### src/rtl/vx_barrier_unit.sv
// Barrier responder: per-id arrival counting, warp stall tracking, release pulses.
// Optional VX_GBAR_EN adds a global-barrier request/response path.
module vx_barrier_unit #(
  parameter int NUM_WARPS    = 4,
  parameter int NUM_BARRIERS = 4,
  parameter int NW_WIDTH     = (NUM_WARPS > 1) ? $clog2(NUM_WARPS) : 1,
  parameter int NB_WIDTH     = (NUM_BARRIERS > 1) ? $clog2(NUM_BARRIERS) : 1
) (
  input  logic                 clk,
  input  logic                 reset,
  input  logic                 req_valid,
  output logic                 req_ready,
  input  logic [NW_WIDTH-1:0]  req_wid,
  input  logic [NB_WIDTH-1:0]  req_id,
  input  logic [NW_WIDTH-1:0]  req_size_m1,
  input  logic                 req_is_noop,
  input  logic                 req_is_global,
  output logic [NUM_WARPS-1:0] stall_wmask,
  output logic                 rel_valid,
  output logic [NB_WIDTH-1:0]  rel_id,
  output logic [NUM_WARPS-1:0] rel_wmask,
  output logic                 err_valid
`ifdef VX_GBAR_EN
  ,
  output logic                 gbar_req_valid,
  output logic [NB_WIDTH-1:0]  gbar_req_id,
  output logic [NW_WIDTH-1:0]  gbar_req_size_m1,
  input  logic                 gbar_req_ready,
  input  logic                 gbar_rsp_valid,
  input  logic [NB_WIDTH-1:0]  gbar_rsp_id
`endif
);

  typedef logic [NUM_WARPS-1:0] wmask_t;

  // arr_*: every arrival (noop too); wait_*: only warps actually held
  logic [NW_WIDTH-1:0] cnt_q [NUM_BARRIERS];
  logic [NW_WIDTH-1:0] cnt_d [NUM_BARRIERS];
  logic [NW_WIDTH-1:0] size_q [NUM_BARRIERS];
  logic [NW_WIDTH-1:0] size_d [NUM_BARRIERS];
  wmask_t arr_q [NUM_BARRIERS];
  wmask_t arr_d [NUM_BARRIERS];
  wmask_t wait_q [NUM_BARRIERS];
  wmask_t wait_d [NUM_BARRIERS];
  logic [NUM_BARRIERS-1:0] svld_q, svld_d;

  wmask_t stall_q, stall_d;
  logic rel_v_q, rel_v_d;
  logic [NB_WIDTH-1:0] rel_id_q, rel_id_d;
  wmask_t rel_m_q, rel_m_d;
  logic err_q, err_d;

  logic acc;
  logic loc_rel;
  logic [NW_WIDTH-1:0] eff_size;
  wmask_t wbit;

`ifdef VX_GBAR_EN
  wmask_t garr_q [NUM_BARRIERS];
  wmask_t garr_d [NUM_BARRIERS];
  wmask_t gwait_q [NUM_BARRIERS];
  wmask_t gwait_d [NUM_BARRIERS];
  logic greq_v_q, greq_v_d;
  logic [NB_WIDTH-1:0] greq_id_q, greq_id_d;
  logic [NW_WIDTH-1:0] greq_sz_q, greq_sz_d;
  logic pend_q, pend_d;
  logic [NB_WIDTH-1:0] pend_id_q, pend_id_d;
  logic gsel_v;
  logic [NB_WIDTH-1:0] gsel_id;

  assign req_ready        = reset & ~greq_v_q;
  assign gbar_req_valid   = greq_v_q;
  assign gbar_req_id      = greq_id_q;
  assign gbar_req_size_m1 = greq_sz_q;
`else
  assign req_ready = reset;
`endif

  assign acc         = req_valid & req_ready;
  assign wbit        = wmask_t'(1) << req_wid;
  assign eff_size    = svld_q[req_id] ? size_q[req_id] : req_size_m1;
  assign stall_wmask = stall_q;
  assign rel_valid   = rel_v_q;
  assign rel_id      = rel_id_q;
  assign rel_wmask   = rel_m_q;
  assign err_valid   = err_q;

  always_comb begin
    cnt_d    = cnt_q;
    size_d   = size_q;
    arr_d    = arr_q;
    wait_d   = wait_q;
    svld_d   = svld_q;
    stall_d  = stall_q;
    rel_v_d  = 1'b0;
    rel_id_d = '0;
    rel_m_d  = '0;
    err_d    = 1'b0;
    loc_rel  = 1'b0;
`ifdef VX_GBAR_EN
    garr_d    = garr_q;
    gwait_d   = gwait_q;
    greq_v_d  = greq_v_q & ~gbar_req_ready;
    greq_id_d = greq_id_q;
    greq_sz_d = greq_sz_q;
    pend_d    = pend_q;
    pend_id_d = pend_id_q;
    gsel_v    = pend_q | gbar_rsp_valid;
    gsel_id   = pend_q ? pend_id_q : gbar_rsp_id;
`endif
    if (acc) begin
      if (stall_q[req_wid]) begin
        err_d = 1'b1;
`ifdef VX_GBAR_EN
      end else if (req_is_global) begin
        garr_d[req_id] = garr_q[req_id] | wbit;
        if (!req_is_noop) begin
          gwait_d[req_id] = gwait_q[req_id] | wbit;
          stall_d         = stall_d | wbit;
        end
        greq_v_d  = 1'b1;
        greq_id_d = req_id;
        greq_sz_d = req_size_m1;
`endif
      end else begin
        if (svld_q[req_id] && req_size_m1 != size_q[req_id]) err_d = 1'b1;
        if (cnt_q[req_id] == eff_size) begin
          loc_rel        = 1'b1;
          rel_v_d        = 1'b1;
          rel_id_d       = req_id;
          rel_m_d        = arr_q[req_id] | wbit;
          stall_d        = stall_d & ~wait_q[req_id];
          cnt_d[req_id]  = '0;
          arr_d[req_id]  = '0;
          wait_d[req_id] = '0;
          svld_d[req_id] = 1'b0;
        end else begin
          cnt_d[req_id]  = cnt_q[req_id] + 1'b1;
          size_d[req_id] = eff_size;
          svld_d[req_id] = 1'b1;
          arr_d[req_id]  = arr_q[req_id] | wbit;
          if (!req_is_noop) begin
            wait_d[req_id] = wait_q[req_id] | wbit;
            stall_d        = stall_d | wbit;
          end
        end
      end
    end
`ifdef VX_GBAR_EN
    // A local release owns the rel port; a colliding response waits one slot
    if (gbar_rsp_valid && (loc_rel || pend_q)) begin
      pend_d    = 1'b1;
      pend_id_d = gbar_rsp_id;
    end
    if (gsel_v && !loc_rel) begin
      if (pend_q && !gbar_rsp_valid) pend_d = 1'b0;
      rel_v_d          = 1'b1;
      rel_id_d         = gsel_id;
      rel_m_d          = garr_q[gsel_id];
      stall_d          = stall_d & ~gwait_q[gsel_id];
      garr_d[gsel_id]  = garr_d[gsel_id] & ~garr_q[gsel_id];
      gwait_d[gsel_id] = gwait_d[gsel_id] & ~gwait_q[gsel_id];
    end
`endif
  end

  always_ff @(posedge clk) begin
    if (!reset) begin
      cnt_q    <= '{default: '0};
      size_q   <= '{default: '0};
      arr_q    <= '{default: '0};
      wait_q   <= '{default: '0};
      svld_q   <= '0;
      stall_q  <= '0;
      rel_v_q  <= 1'b0;
      rel_id_q <= '0;
      rel_m_q  <= '0;
      err_q    <= 1'b0;
`ifdef VX_GBAR_EN
      garr_q    <= '{default: '0};
      gwait_q   <= '{default: '0};
      greq_v_q  <= 1'b0;
      greq_id_q <= '0;
      greq_sz_q <= '0;
      pend_q    <= 1'b0;
      pend_id_q <= '0;
`endif
    end else begin
      cnt_q    <= cnt_d;
      size_q   <= size_d;
      arr_q    <= arr_d;
      wait_q   <= wait_d;
      svld_q   <= svld_d;
      stall_q  <= stall_d;
      rel_v_q  <= rel_v_d;
      rel_id_q <= rel_id_d;
      rel_m_q  <= rel_m_d;
      err_q    <= err_d;
`ifdef VX_GBAR_EN
      garr_q    <= garr_d;
      gwait_q   <= gwait_d;
      greq_v_q  <= greq_v_d;
      greq_id_q <= greq_id_d;
      greq_sz_q <= greq_sz_d;
      pend_q    <= pend_d;
      pend_id_q <= pend_id_d;
`endif
    end
  end

endmodule
### config.mk
export PLATFORM = ihp-sg13g2
export DESIGN_NAME = vx_barrier_unit
export DESIGN_NICKNAME = d
export VERILOG_FILES = /design/src/rtl/vx_barrier_unit.sv
export SDC_FILE = /design/constraint.sdc
export NUM_CORES = 1
export LEC_CHECK = 0
export CORE_ASPECT_RATIO = 0.75
export CORE_MARGIN = 20
export CORE_UTILIZATION = 45
export DETAILED_ROUTE_END_ITERATION = 7
export DONT_BUFFER_PORTS = 1
export SYNTH_ARGS = -nofsm -noshare
export SYNTH_HDL_FRONTEND = slang
export SYNTH_SLANG_ARGS = --single-unit
### constraint.sdc
create_clock -name clk -period 1.61 [get_ports clk]
set_clock_uncertainty 0.15 [all_clocks]
set_input_delay 0.0805 -clock clk [delete_from_list [all_inputs] [get_ports clk]]
set_output_delay 0.0805 -clock clk [all_outputs]
set_load 0.02 [all_outputs]
### Word level (Yosys, flattened, before mapping)

Index checks and enable logic that the tools add are counted.

| storage, ports and cells | value |
|---|---|
| word-level logic and storage cells | 97 |
| bits in registers | 64 |
| input bits | 11 |

| cells by class | value |
|---|---|
| shift operators | 1 |
| reductions and logical operators | 9 |
| multiplexer cells | 37 |
| $lt $le $gt $ge | 5 |
| bitwise operators | 19 |
| $add $sub $neg | 1 |
| equality and inequality tests | 3 |

Operators by type and width:

| operator | number |
|---|---|
| $mux 16 | 3 |
| $and 16x16->16 | 2 |
| $bwmux 16 | 2 |
| $mux 4 | 8 |
| $bmux 4 s2 | 2 |
| $bwmux 8 | 2 |
| $not 16->16 | 1 |
| $or 4x4->4 | 4 |
| $mux 2 | 6 |
| $and 4x4->4 | 2 |
| $and 8x8->8 | 1 |
| $bmux 2 s2 | 2 |
| $demux 4 s2 | 1 |
| $mux 8 | 1 |
| $not 4->4 | 2 |
| $not 8->8 | 1 |
| $lt 2x3->1 const B | 2 |
| $mux 1 | 6 |
| $reduce_and 3->1 | 2 |
| $bmux 1 s2 | 2 |
| $demux 2 s2 | 1 |
| $not 1->1 | 4 |
| $reduce_and 2->1 | 2 |
| $reduce_or 4->1 | 1 |
| other kinds (13) | 15 |

### Logic depth before layout (Yosys ltp)

Gate-level depths: netlist of run 1.

| logic depth | value |
|---|---|
| depth in word-level cells | 8 |
| mapped depth | 8 |

### Least setup slack after synthesis of run 1

No wires, ideal clock.

| timing path | value |
|---|---|
| path kind | register to register |
| start | register stall_q[3] (netlist: stall_wmask[3]) |
| end | register size_q[4] (netlist name) |
| path slack | 136 ps |
| data arrival time | 1197 ps |
| cell stages (with the launch flop) | 8 |
| data required time | 1333 ps |
| clock period less this slack | 1474 ps |
| library setup time | 127 ps |
| cell sequence | dfrbpq_1 mux4_1 nor2_1 and2_1 buf_1 buf_1 nand3_1 o21ai_1 |

| between the ends | value |
|---|---|
| word-level cells in the longest chain between the ends | 4 |

RTL lines:

| what | RTL line | RTL |
|---|---|---|
| start: declaration | 47 | `wmask_t stall_q, stall_d;` |
| start signal: assignment | 194 | `stall_q <= stall_d;` |
| $bmux 1 s2 | 112 | `if (stall_q[req_wid]) begin` |
| $mux 1 (not written as such) | 112 |  |
| $not 1->1 (no line) | n/a |  |
| $reduce_and 3->1 (no line) | n/a |  |
| end signal: assignment | 190 | `size_q <= size_d;` |
| end: declaration | 39 | `logic [NW_WIDTH-1:0] size_q [NUM_BARRIERS];` |

Every way passes these cells. The select of a mux whose other input is x is not followed.
A chain may end at the register's enable or synchronous reset.

### Worst setup path in the final report of run 1

| timing path | value |
|---|---|
| start | register svld_q[1] |
| end | register stall_q[3] (netlist: stall_wmask[3]) |

| between the ends | value |
|---|---|
| word-level cells in the longest chain between the ends | 6 |
| elaborated cells between the ends (all ways) | 7 |
| classes of those cells | 2 x eq/ne; 4 x mux; 1 x reduce/logical |

RTL lines:

| what | RTL line | RTL |
|---|---|---|
| start: declaration | 45 | `logic [NUM_BARRIERS-1:0] svld_q, svld_d;` |
| start signal: assignment | 193 | `svld_q <= svld_d;` |
| $bmux 1 s2 * | 81 | `assign eff_size = svld_q[req_id] ? size_q[req_id] : req_size_m1;` |
| $mux 1 (not written as such) * | 81 |  |
| $mux 2 * | 81 |  |
| $eq 2x2->1 * | 127 | `if (cnt_q[req_id] == eff_size) begin` |
| $ne 2x1->1 (no line) | n/a |  |
| $reduce_and 3->1 (no line) | n/a |  |

Mark *: on every way between the ends. The rest lies on a longest branch, timed or not. The select of a mux whose other input is x is not followed.

==> impl_results.rst, run 1 <==
.. list-table::
   :header-rows: 1

   * - Metric
     - Value
   * - Pin count of the biggest net entering global routing
     - 30
   * - Number of max-fanout violations in the final report
     - 1
   * - Metal4 usage in global routing
     - 0%
   * - Clock-pin slew of the registers on the worst-case setup and hold paths
     - 30 ps
   * - CTS sink count
     - 64
   * - Sequence of cells on the critical path
     - mux4_1 > mux2_1 > xnor2_1 > nand2_2 > buf_8 > nand4_1 > a221oi_1
   * - Final period util
     - about 100%
   * - Synth cell types
     - 25
   * - Number of nets still failing antenna checks after routing
     - 0
   * - Number of failing setup endpoints in the final timing report
     - 0
   * - Fraction of Metal3 tracks used by global routing
     - 12.0%
   * - First-pass GRT wire length
     - 17800 microns
   * - Data arrival at the endpoint of the critical path
     - approximately 1600 ps
   * - Origin of the worst setup path
     - svld_q[1]
   * - Failing checks
     - fanout limit
   * - Max-slew violation total from the final report
     - 0
   * - Vias
     - approximately 2800
   * - Post-Syn Instances
     - 330
   * - Initial DRC count
     - around 160
   * - Maximum ir drop on the vdd rail
     - 6000 uV
   * - Launching element type of the critical path
     - flip-flop
   * - RSZ-0062 raised after global routing
     - yes
   * - Slowest cell on crit path
     - sg13g2_mux4_1
   * - Count of buffering cells on the critical path with inverters included
     - 1
   * - Tmin final
     - approximately 1600 ps
   * - Family with the most delay on the worst path
     - multiplexers
   * - HPWL after detailed placement
     - 7450 microns
   * - Fraction of post-synthesis cell area in the top cell type by area
     - 53.1%
   * - Num CTS Buffers
     - 17
   * - Type of the worst setup path
     - flip-flop to flip-flop
   * - Count of H-tree levels built during CTS
     - 4
   * - Combined area of all synthesized cells
     - ~6000 sq um
   * - Cell total after placement
     - between 300 and 400
   * - Effective utilization at floorplan
     - between 40 and 50%
   * - Core Region
     - between 10000 and 15000 sq um
   * - Buffer cell driving the clock tree root
     - sg13g2_buf_4
   * - Buffers on Ports
     - 0
   * - Hold wc startpoint
     - req_id[1]
   * - Fraction of final layout cells with drive strength greater than 1
     - between 10 and 15%
   * - Data required time of the worst path
     - 1630 ps
   * - Classification of the worst-slack hold path
     - input pin to flip-flop
   * - Timing-limited maximum frequency
     - around 620 MHz
   * - Horiz. Die Dim
     - between 150 and 200 microns
   * - Prevailing post-synth register cell
     - sg13g2_dfrbpq_1
   * - Total Wirelength
     - roughly 12000 microns
   * - Static leakage
     - 346 nW
   * - GRT overflow
     - 0
   * - Final count of hold timing violations
     - 0
   * - Pin slew with the least headroom to its limit
     - roughly 230 ps
   * - Result of the run
     - finished, violations left
   * - Sequential cell area fraction in the yosys report
     - between 50 and 60%
   * - Total track usage
     - around 6.7%
   * - Slew Limit Headroom
     - just over 90%
   * - Busiest grt layer
     - Metal2
   * - Post-route non-filler standard cell count
     - 474
   * - Floorplan die height
     - 139 microns
   * - Power per Cell Area
     - 475 nW/um^2
   * - TritonCTS clock tree
     - done
   * - Relative area change from synthesis to final layout
     - 30.4%
   * - Biggest fanout along the worst timing path
     - 7
   * - CP endpoint kind
     - flip-flop
   * - Vias per std cell
     - 5.82
   * - Later-pin clock latency in the skew report
     - 330 ps
   * - Synth warn
     - 1
   * - Per-instance average area after synthesis
     - 17.9 sq um
   * - Reg-to-reg startpoint
     - svld_q[1]
   * - Average wire length per cell after detail routing
     - 24.8 microns
   * - Tap Count
     - 0
   * - Num rows
     - 25
   * - Routability Congestion
     - about 0.47
   * - Number of antenna violations at the first check in global routing
     - 0
   * - Setup TNS
     - 0 ps
   * - Total I/O pin count
     - 24
   * - GRT Metal2 Usage
     - 14.9%
   * - Area contributors post-synth
     - sg13g2_dfrbpq_1, sg13g2_mux4_1, sg13g2_o21ai_1
   * - Detailed Routing Iterations Pass 1
     - 5
   * - Final #Nets
     - 487
   * - Largest stage delay, worst path
     - between 200 and 250 ps
   * - Largest area contributor in the synthesized netlist
     - sg13g2_dfrbpq_1
   * - Count of unresolved DRC violations after routing
     - 0
   * - Number of global-route vias before repair
     - 2827
   * - Register bit count reported by yosys
     - 64
   * - Die area
     - between 20000 and 25000 sq um
   * - MaxCap Viol Count
     - 0
   * - Deepest clock path buffer count
     - 2
   * - Count of antenna diodes in the layout
     - 0
[layer usage]
layer	wire length, microns	share of wire, %
Metal2	5790	49
Metal4	326	2.8
Metal3	5640	48
Metal5	11	0.093
[placed cells by master (no fill, tap or decap)]
cell type and n:
sg13g2_buf_8 19, sg13g2_buf_1 27, sg13g2_nand2_1 44, sg13g2_dfrbpq_2 1
sg13g2_a21oi_1 13, sg13g2_and2_1 10, sg13g2_nor2_2 1, sg13g2_buf_2 11
sg13g2_dlygate4sd3_1 41, sg13g2_o21ai_1 50, sg13g2_nor2_1 21, sg13g2_tiehi 64
sg13g2_dfrbpq_1 63, sg13g2_xor2_1 2, sg13g2_a21o_1 1, sg13g2_a22oi_1 3
sg13g2_and2_2 3, sg13g2_mux4_1 14, sg13g2_and3_1 1, sg13g2_nand2b_1 3
sg13g2_xnor2_1 3, sg13g2_nand3_1 38, sg13g2_nand2b_2 2, sg13g2_a221oi_1 2
sg13g2_inv_1 5, sg13g2_nand4_1 1, sg13g2_mux2_1 4, sg13g2_nor3_1 1
sg13g2_nand2_2 2, sg13g2_a21oi_2 3, sg13g2_nor2b_1 14, sg13g2_buf_4 7
[power breakdown]
part	internal, mW	switching [mW]
Clock	0.747	0.437
Combinational	0.129	0.138
Sequential	2.19	0.0121
[Yosys cell counts, drive strengths merged, types with 3 or more instances]
| cell | number |
|---|---|
| nor2 | 22 |
| nand2 | 46 |
| inv | 5 |
| nor2b | 14 |
| nand3 | 38 |
| a22oi | 3 |
| xnor2 | 3 |
| dfrbpq | 64 |
| buf | 24 |
| mux4 | 14 |
| mux2 | 4 |
| nand2b | 5 |
| and2 | 13 |
| o21ai | 50 |
| a21oi | 16 |
[final cells by class]
| cell class | count | area (sq um) |
|---|---|---|
| Fill cell | 637 | 4770 |
| Inverter | 5 | 27.2 |
| Sequential cell | 64 | 3140 |
| Multi-Input combinational cell | 236 | 2560 |
| Clock buffer | 17 | 392 |
| Timing Repair Buffer | 88 | 1120 |
| Tie cell | 64 | 464 |
[sequential cells by signal, summed over array words and instances (netlist names)]
| name | flops |
|---|---|
| stall_wmask | 4 |
| cnt_q | 8 |
| svld_q | 4 |
| arr_q | 16 |
| rel_valid | 1 |
| size_q | 8 |
| err_valid | 1 |
| rel_id | 2 |
| wait_q | 16 |
| rel_wmask | 4 |
[metrics by stage]
stage	hold WS, ps	cell area [sq um]	utilization [%]	total power [mW]	setup WS [ps]
finish	8.30	7700	61.7	3.66	7.18
global route	13.7	7700	61.7	3.76	-62.2
CTS	11.6	7460	59.8	3.65	27.3
detailed placement	14.5	6400	51.3	2.41	42.8
global placement	11.6	6400	51.3	2.41	66.6
floorplan	36.1	6360	-	2.40	136
[tightest hold or removal path, stage by stage]
cell	delay, ps
sg13g2_mux4_1	150
sg13g2_a21oi_1	100
sg13g2_a21oi_1	90
sg13g2_nor2_1	30
[repair_timing]
item | 4_1_cts | 5_1_grt
hold endpoints to repair | 57 | 0
setup endpoints to repair | 0 | 44
hold buffers | 41 | 0
setup buffers | 0 | 10
resized for setup | 0 | 22
[final timing paths]
check                                      end  slack [ps]  cells past startpoint
worst max register to register  stall_wmask[3]           7                      7
worst min-delay path                  cnt_q[2]           8                      4
worst max-delay path            stall_wmask[3]           7                      7
worst min register to register      wait_q[11]         140                      2
[logic make-up after synthesis]
logic type      count (synthesis)  share of synthesized area, %
other cells                     1                         0.123
flops                          64                          53.1
mux                            18                          10.3
xor+xnor                        5                          1.23
buf+inv                        29                          4.21
compound gates                 72                          11.4
simple gates                  141                          19.7
(Power assumes the default switching activity.)
==> inputs of run 2 (changes only) <==
--- a/config.mk
+++ b/config.mk
@@ -9,5 +9,6 @@
 export CORE_MARGIN = 20
-export CORE_UTILIZATION = 45
+export CORE_UTILIZATION = 60
 export DETAILED_ROUTE_END_ITERATION = 7
 export DONT_BUFFER_PORTS = 1
+export PLACE_DENSITY = 0.79
 export SYNTH_ARGS = -nofsm -noshare
--- a/constraint.sdc
+++ b/constraint.sdc
@@ -4,2 +4,2 @@
 set_output_delay 0.0805 -clock clk [all_outputs]
-set_load 0.02 [all_outputs]
+set_load 0.05 [all_outputs]
==> impl_results.rst, run 2 (synthesis results as in run 1) <==
.. list-table::
   :header-rows: 1

   * - Metric
     - Value
   * - Floorplan die height
     - 126 microns (was 139 microns)
   * - Worst R2R Setup Slack
     - 30 ps (was 7 ps)
   * - Most frequent cells in the layout
     - sg13g2_tiehi, sg13g2_dfrbpq_1, sg13g2_o21ai_1 (unchanged)
   * - Vias per std cell
     - 6.06 (was 5.82)
   * - R2R depth
     - 8 (was 7)
   * - CTS sink count
     - 64 (unchanged)
   * - Routed length on Metal2
     - 6210 microns (was 5790 microns)
   * - Relative area change from synthesis to final layout
     - 31.2% (was 30.4%)
   * - Multi-input combinational cell area
     - 2560 sq um (about the same)
   * - Launching element type of the critical path
     - flip-flop (unchanged)
   * - Result of the run
     - finished, violations left (unchanged)
   * - Count of unresolved DRC violations after routing
     - 0 (unchanged)
   * - Reg-to-reg startpoint
     - svld_q[1] (unchanged)
   * - Later-pin clock latency in the skew report
     - 330 ps (about the same)
   * - Core Region
     - 9500 sq um (was 12500 sq um)
   * - Type of the worst setup path
     - flip-flop to flip-flop (unchanged)
   * - Detailed Routing Iterations Pass 1
     - 4 (was 5)
   * - Count of H-tree levels built during CTS
     - 4 (unchanged)
   * - Fraction of final layout cells with drive strength greater than 1
     - 10.2% (was 10.3%)
   * - Deepest clock path buffer count
     - 2 (unchanged)
   * - Failing checks
     - fanout limit (unchanged)
   * - Buffers on Ports
     - 0 (unchanged)
   * - Final count of hold timing violations
     - 0 (unchanged)
   * - Die area
     - 19500 sq um (was 24000 sq um)
   * - Cell total after placement
     - 400 (was 398)
   * - Biggest fanout along the worst timing path
     - 5 (was 7)
   * - Total Wirelength
     - 12200 microns (was 11800 microns)
   * - Number of max-fanout violations in the final report
     - 1 (unchanged)
   * - Routed length on Metal3
     - 5350 microns (was 5640 microns)
   * - Number of global-route vias before repair
     - 2806 (was 2827)
   * - Final period util
     - 98.4% (was 99.6%)
   * - Setup slack at placement
     - -24.2 ps (was 42.8 ps)
   * - Post-route non-filler standard cell count
     - 480 (was 474)
   * - Tap Count
     - 0 (unchanged)
   * - TritonCTS clock tree
     - done (unchanged)
   * - Tmin final
     - 1580 ps (was 1600 ps)
   * - Largest regs
     - arr_q (16), wait_q (16) (unchanged)
   * - Initial DRC count
     - 169 (was 164)
   * - Buffer cell driving the clock tree root
     - sg13g2_buf_4 (unchanged)
   * - Number of antenna violations at the first check in global routing
     - 0 (unchanged)
   * - Final #Nets
     - 493 (was 487)
   * - Max-slew violation total from the final report
     - 0 (unchanged)
   * - First-pass GRT wire length
     - 17700 microns (was 17800 microns)
   * - Hold wc startpoint
     - reset (was req_id[1])
   * - Timing-limited maximum frequency
     - 631 MHz (was 624 MHz)
   * - Total I/O pin count
     - 24 (unchanged)
   * - Worst Hold Endpoint
     - req_ready (was cnt_q[2])
   * - Horiz. Die Dim
     - 155 microns (was 172 microns)
   * - Power per Cell Area
     - 472 nW/um^2 (was 475 nW/um^2)
   * - HPWL after detailed placement
     - 7440 microns (was 7450 microns)
   * - CP endpoint kind
     - flip-flop (unchanged)
   * - GRT overflow
     - 0 (unchanged)
   * - Sequential cell area
     - 3140 sq um (unchanged)
   * - Total track usage
     - 8.16% (was 6.65%)
   * - Pin slew with the least headroom to its limit
     - 349 ps (was 234 ps)
   * - Pin count of the biggest net entering global routing
     - 30 (unchanged)
   * - Data required time of the worst path
     - 1650 ps (was 1630 ps)
   * - Effective utilization at floorplan
     - 62.1% (was 47.3%)
   * - Commonest non-fill, non-tap cell in the layout
     - sg13g2_tiehi (unchanged)
   * - Slew Limit Headroom
     - 86.1% (was 90.7%)
   * - Number of failing setup endpoints in the final timing report
     - 0 (unchanged)
   * - Metal4 Routed Length
     - 619 microns (was 326 microns)
   * - Routability Congestion
     - 0.501 (was 0.467)
   * - Number of nets still failing antenna checks after routing
     - 0 (unchanged)
   * - Classification of the worst-slack hold path
     - input pin to output pin (was input pin to flip-flop)
   * - Num rows
     - 22 (was 25)
   * - Cell count of the worst hold path
     - 0 (was 4)
   * - Endpoint of the lowest-slack register-to-register path
     - wait_q[6] (was stall_wmask[3])
   * - Maximum ir drop on the vdd rail
     - 12600 uV (was 6000 uV)
   * - Least setup slack across all paths after layout
     - 26.1 ps (was 7.18 ps)
   * - Num CTS Buffers
     - 17 (unchanged)
   * - Number of fill cells in the layout
     - 334 (was 637)
   * - Data arrival at the endpoint of the critical path
     - 1620 ps (was 1630 ps)
   * - Count of antenna diodes in the layout
     - 0 (unchanged)
   * - Static leakage
     - 171 nW (was 346 nW)
   * - Vias
     - 2909 (was 2759)
   * - Average wire length per cell after detail routing
     - 25.4 microns (was 24.8 microns)
   * - RSZ-0062 raised after global routing
     - yes (unchanged)
   * - MaxCap Viol Count
     - 0 (unchanged)
   * - Clock-pin slew of the registers on the worst-case setup and hold paths
     - 30 ps (about the same)
## run 2: changes by cell type in the layout (fill, tap and decap cells not counted), sizes merged
cell,change
buf,+5
dlygate4sd3,+1
## run 2: repair_timing
| action | 4_1_cts | 5_1_grt |
|---|---|---|
| hold buffers | 40 | 2 |
| pin swaps | 0 | 18 |
| gates resized for setup | 1 | 15 |
| setup endpoints to repair | 8 | 56 |
| setup buffers | 0 | 16 |
| endpoints found under the hold margin | 57 | 5 |
## run 2: layer usage
layer   global-route usage, %  vias up  part of all wire (%)
Metal2                   19.7     1328                    51
Metal5                      0        -                  0.19
Metal4                  0.216        4                   5.1
Metal1                      -     1457                     -
Metal3                   13.5      120                    44
## run 2: worst max path at each step
stage / startpoint / endpoint / slack [ps]
finish: svld_q[1] / wait_q[6] / 30
global route: svld_q[1] / wait_q[6] / -40
CTS: svld_q[1] / wait_q[6] / 3
detailed placement: svld_q[1] / size_q[3] / -20
global placement: svld_q[3] / size_q[4] / 30
floorplan: stall_wmask[3] / size_q[4] / 40
## run 2: area by class of cell
type | instances | share of cell area [%]
sequential | 64 | 40.5
multi-input combinational | 236 | 33.1
tie | 64 | 6.00
inverter | 5 | 0.351
timing repair buffer | 94 | 15.0
clock buffer | 17 | 5.06
## run 2: power breakdown
part           switching [mW]  internal, mW
clock                   0.426         0.747
combinational           0.147         0.128
sequential             0.0173          2.19
total                   0.590          3.07
## run 2: critical path, stage by stage (launching register included)
cell	delay, ps
sg13g2_dfrbpq_1	190
sg13g2_mux4_1	220
sg13g2_mux2_1	200
sg13g2_xnor2_1	110
sg13g2_buf_2	110
sg13g2_nand2_2	80
sg13g2_buf_1	90
sg13g2_nand2b_1	130
sg13g2_o21ai_1	150
## run 2: metrics by stage
stage	power, mW	utilization (%)	TNS [ps]	area [sq um]	hold slack (ps)
final	3.66	81.5	0	7750	11.9
after global routing	3.76	81.5	-118	7750	15.5
after CTS	3.62	78.4	0	7450	11.5
after detailed placement	2.42	67.3	-34.6	6400	12.5
after global placement	2.41	67.3	0	6400	12.5
after floorplan	2.41	-	0	6360	36.1
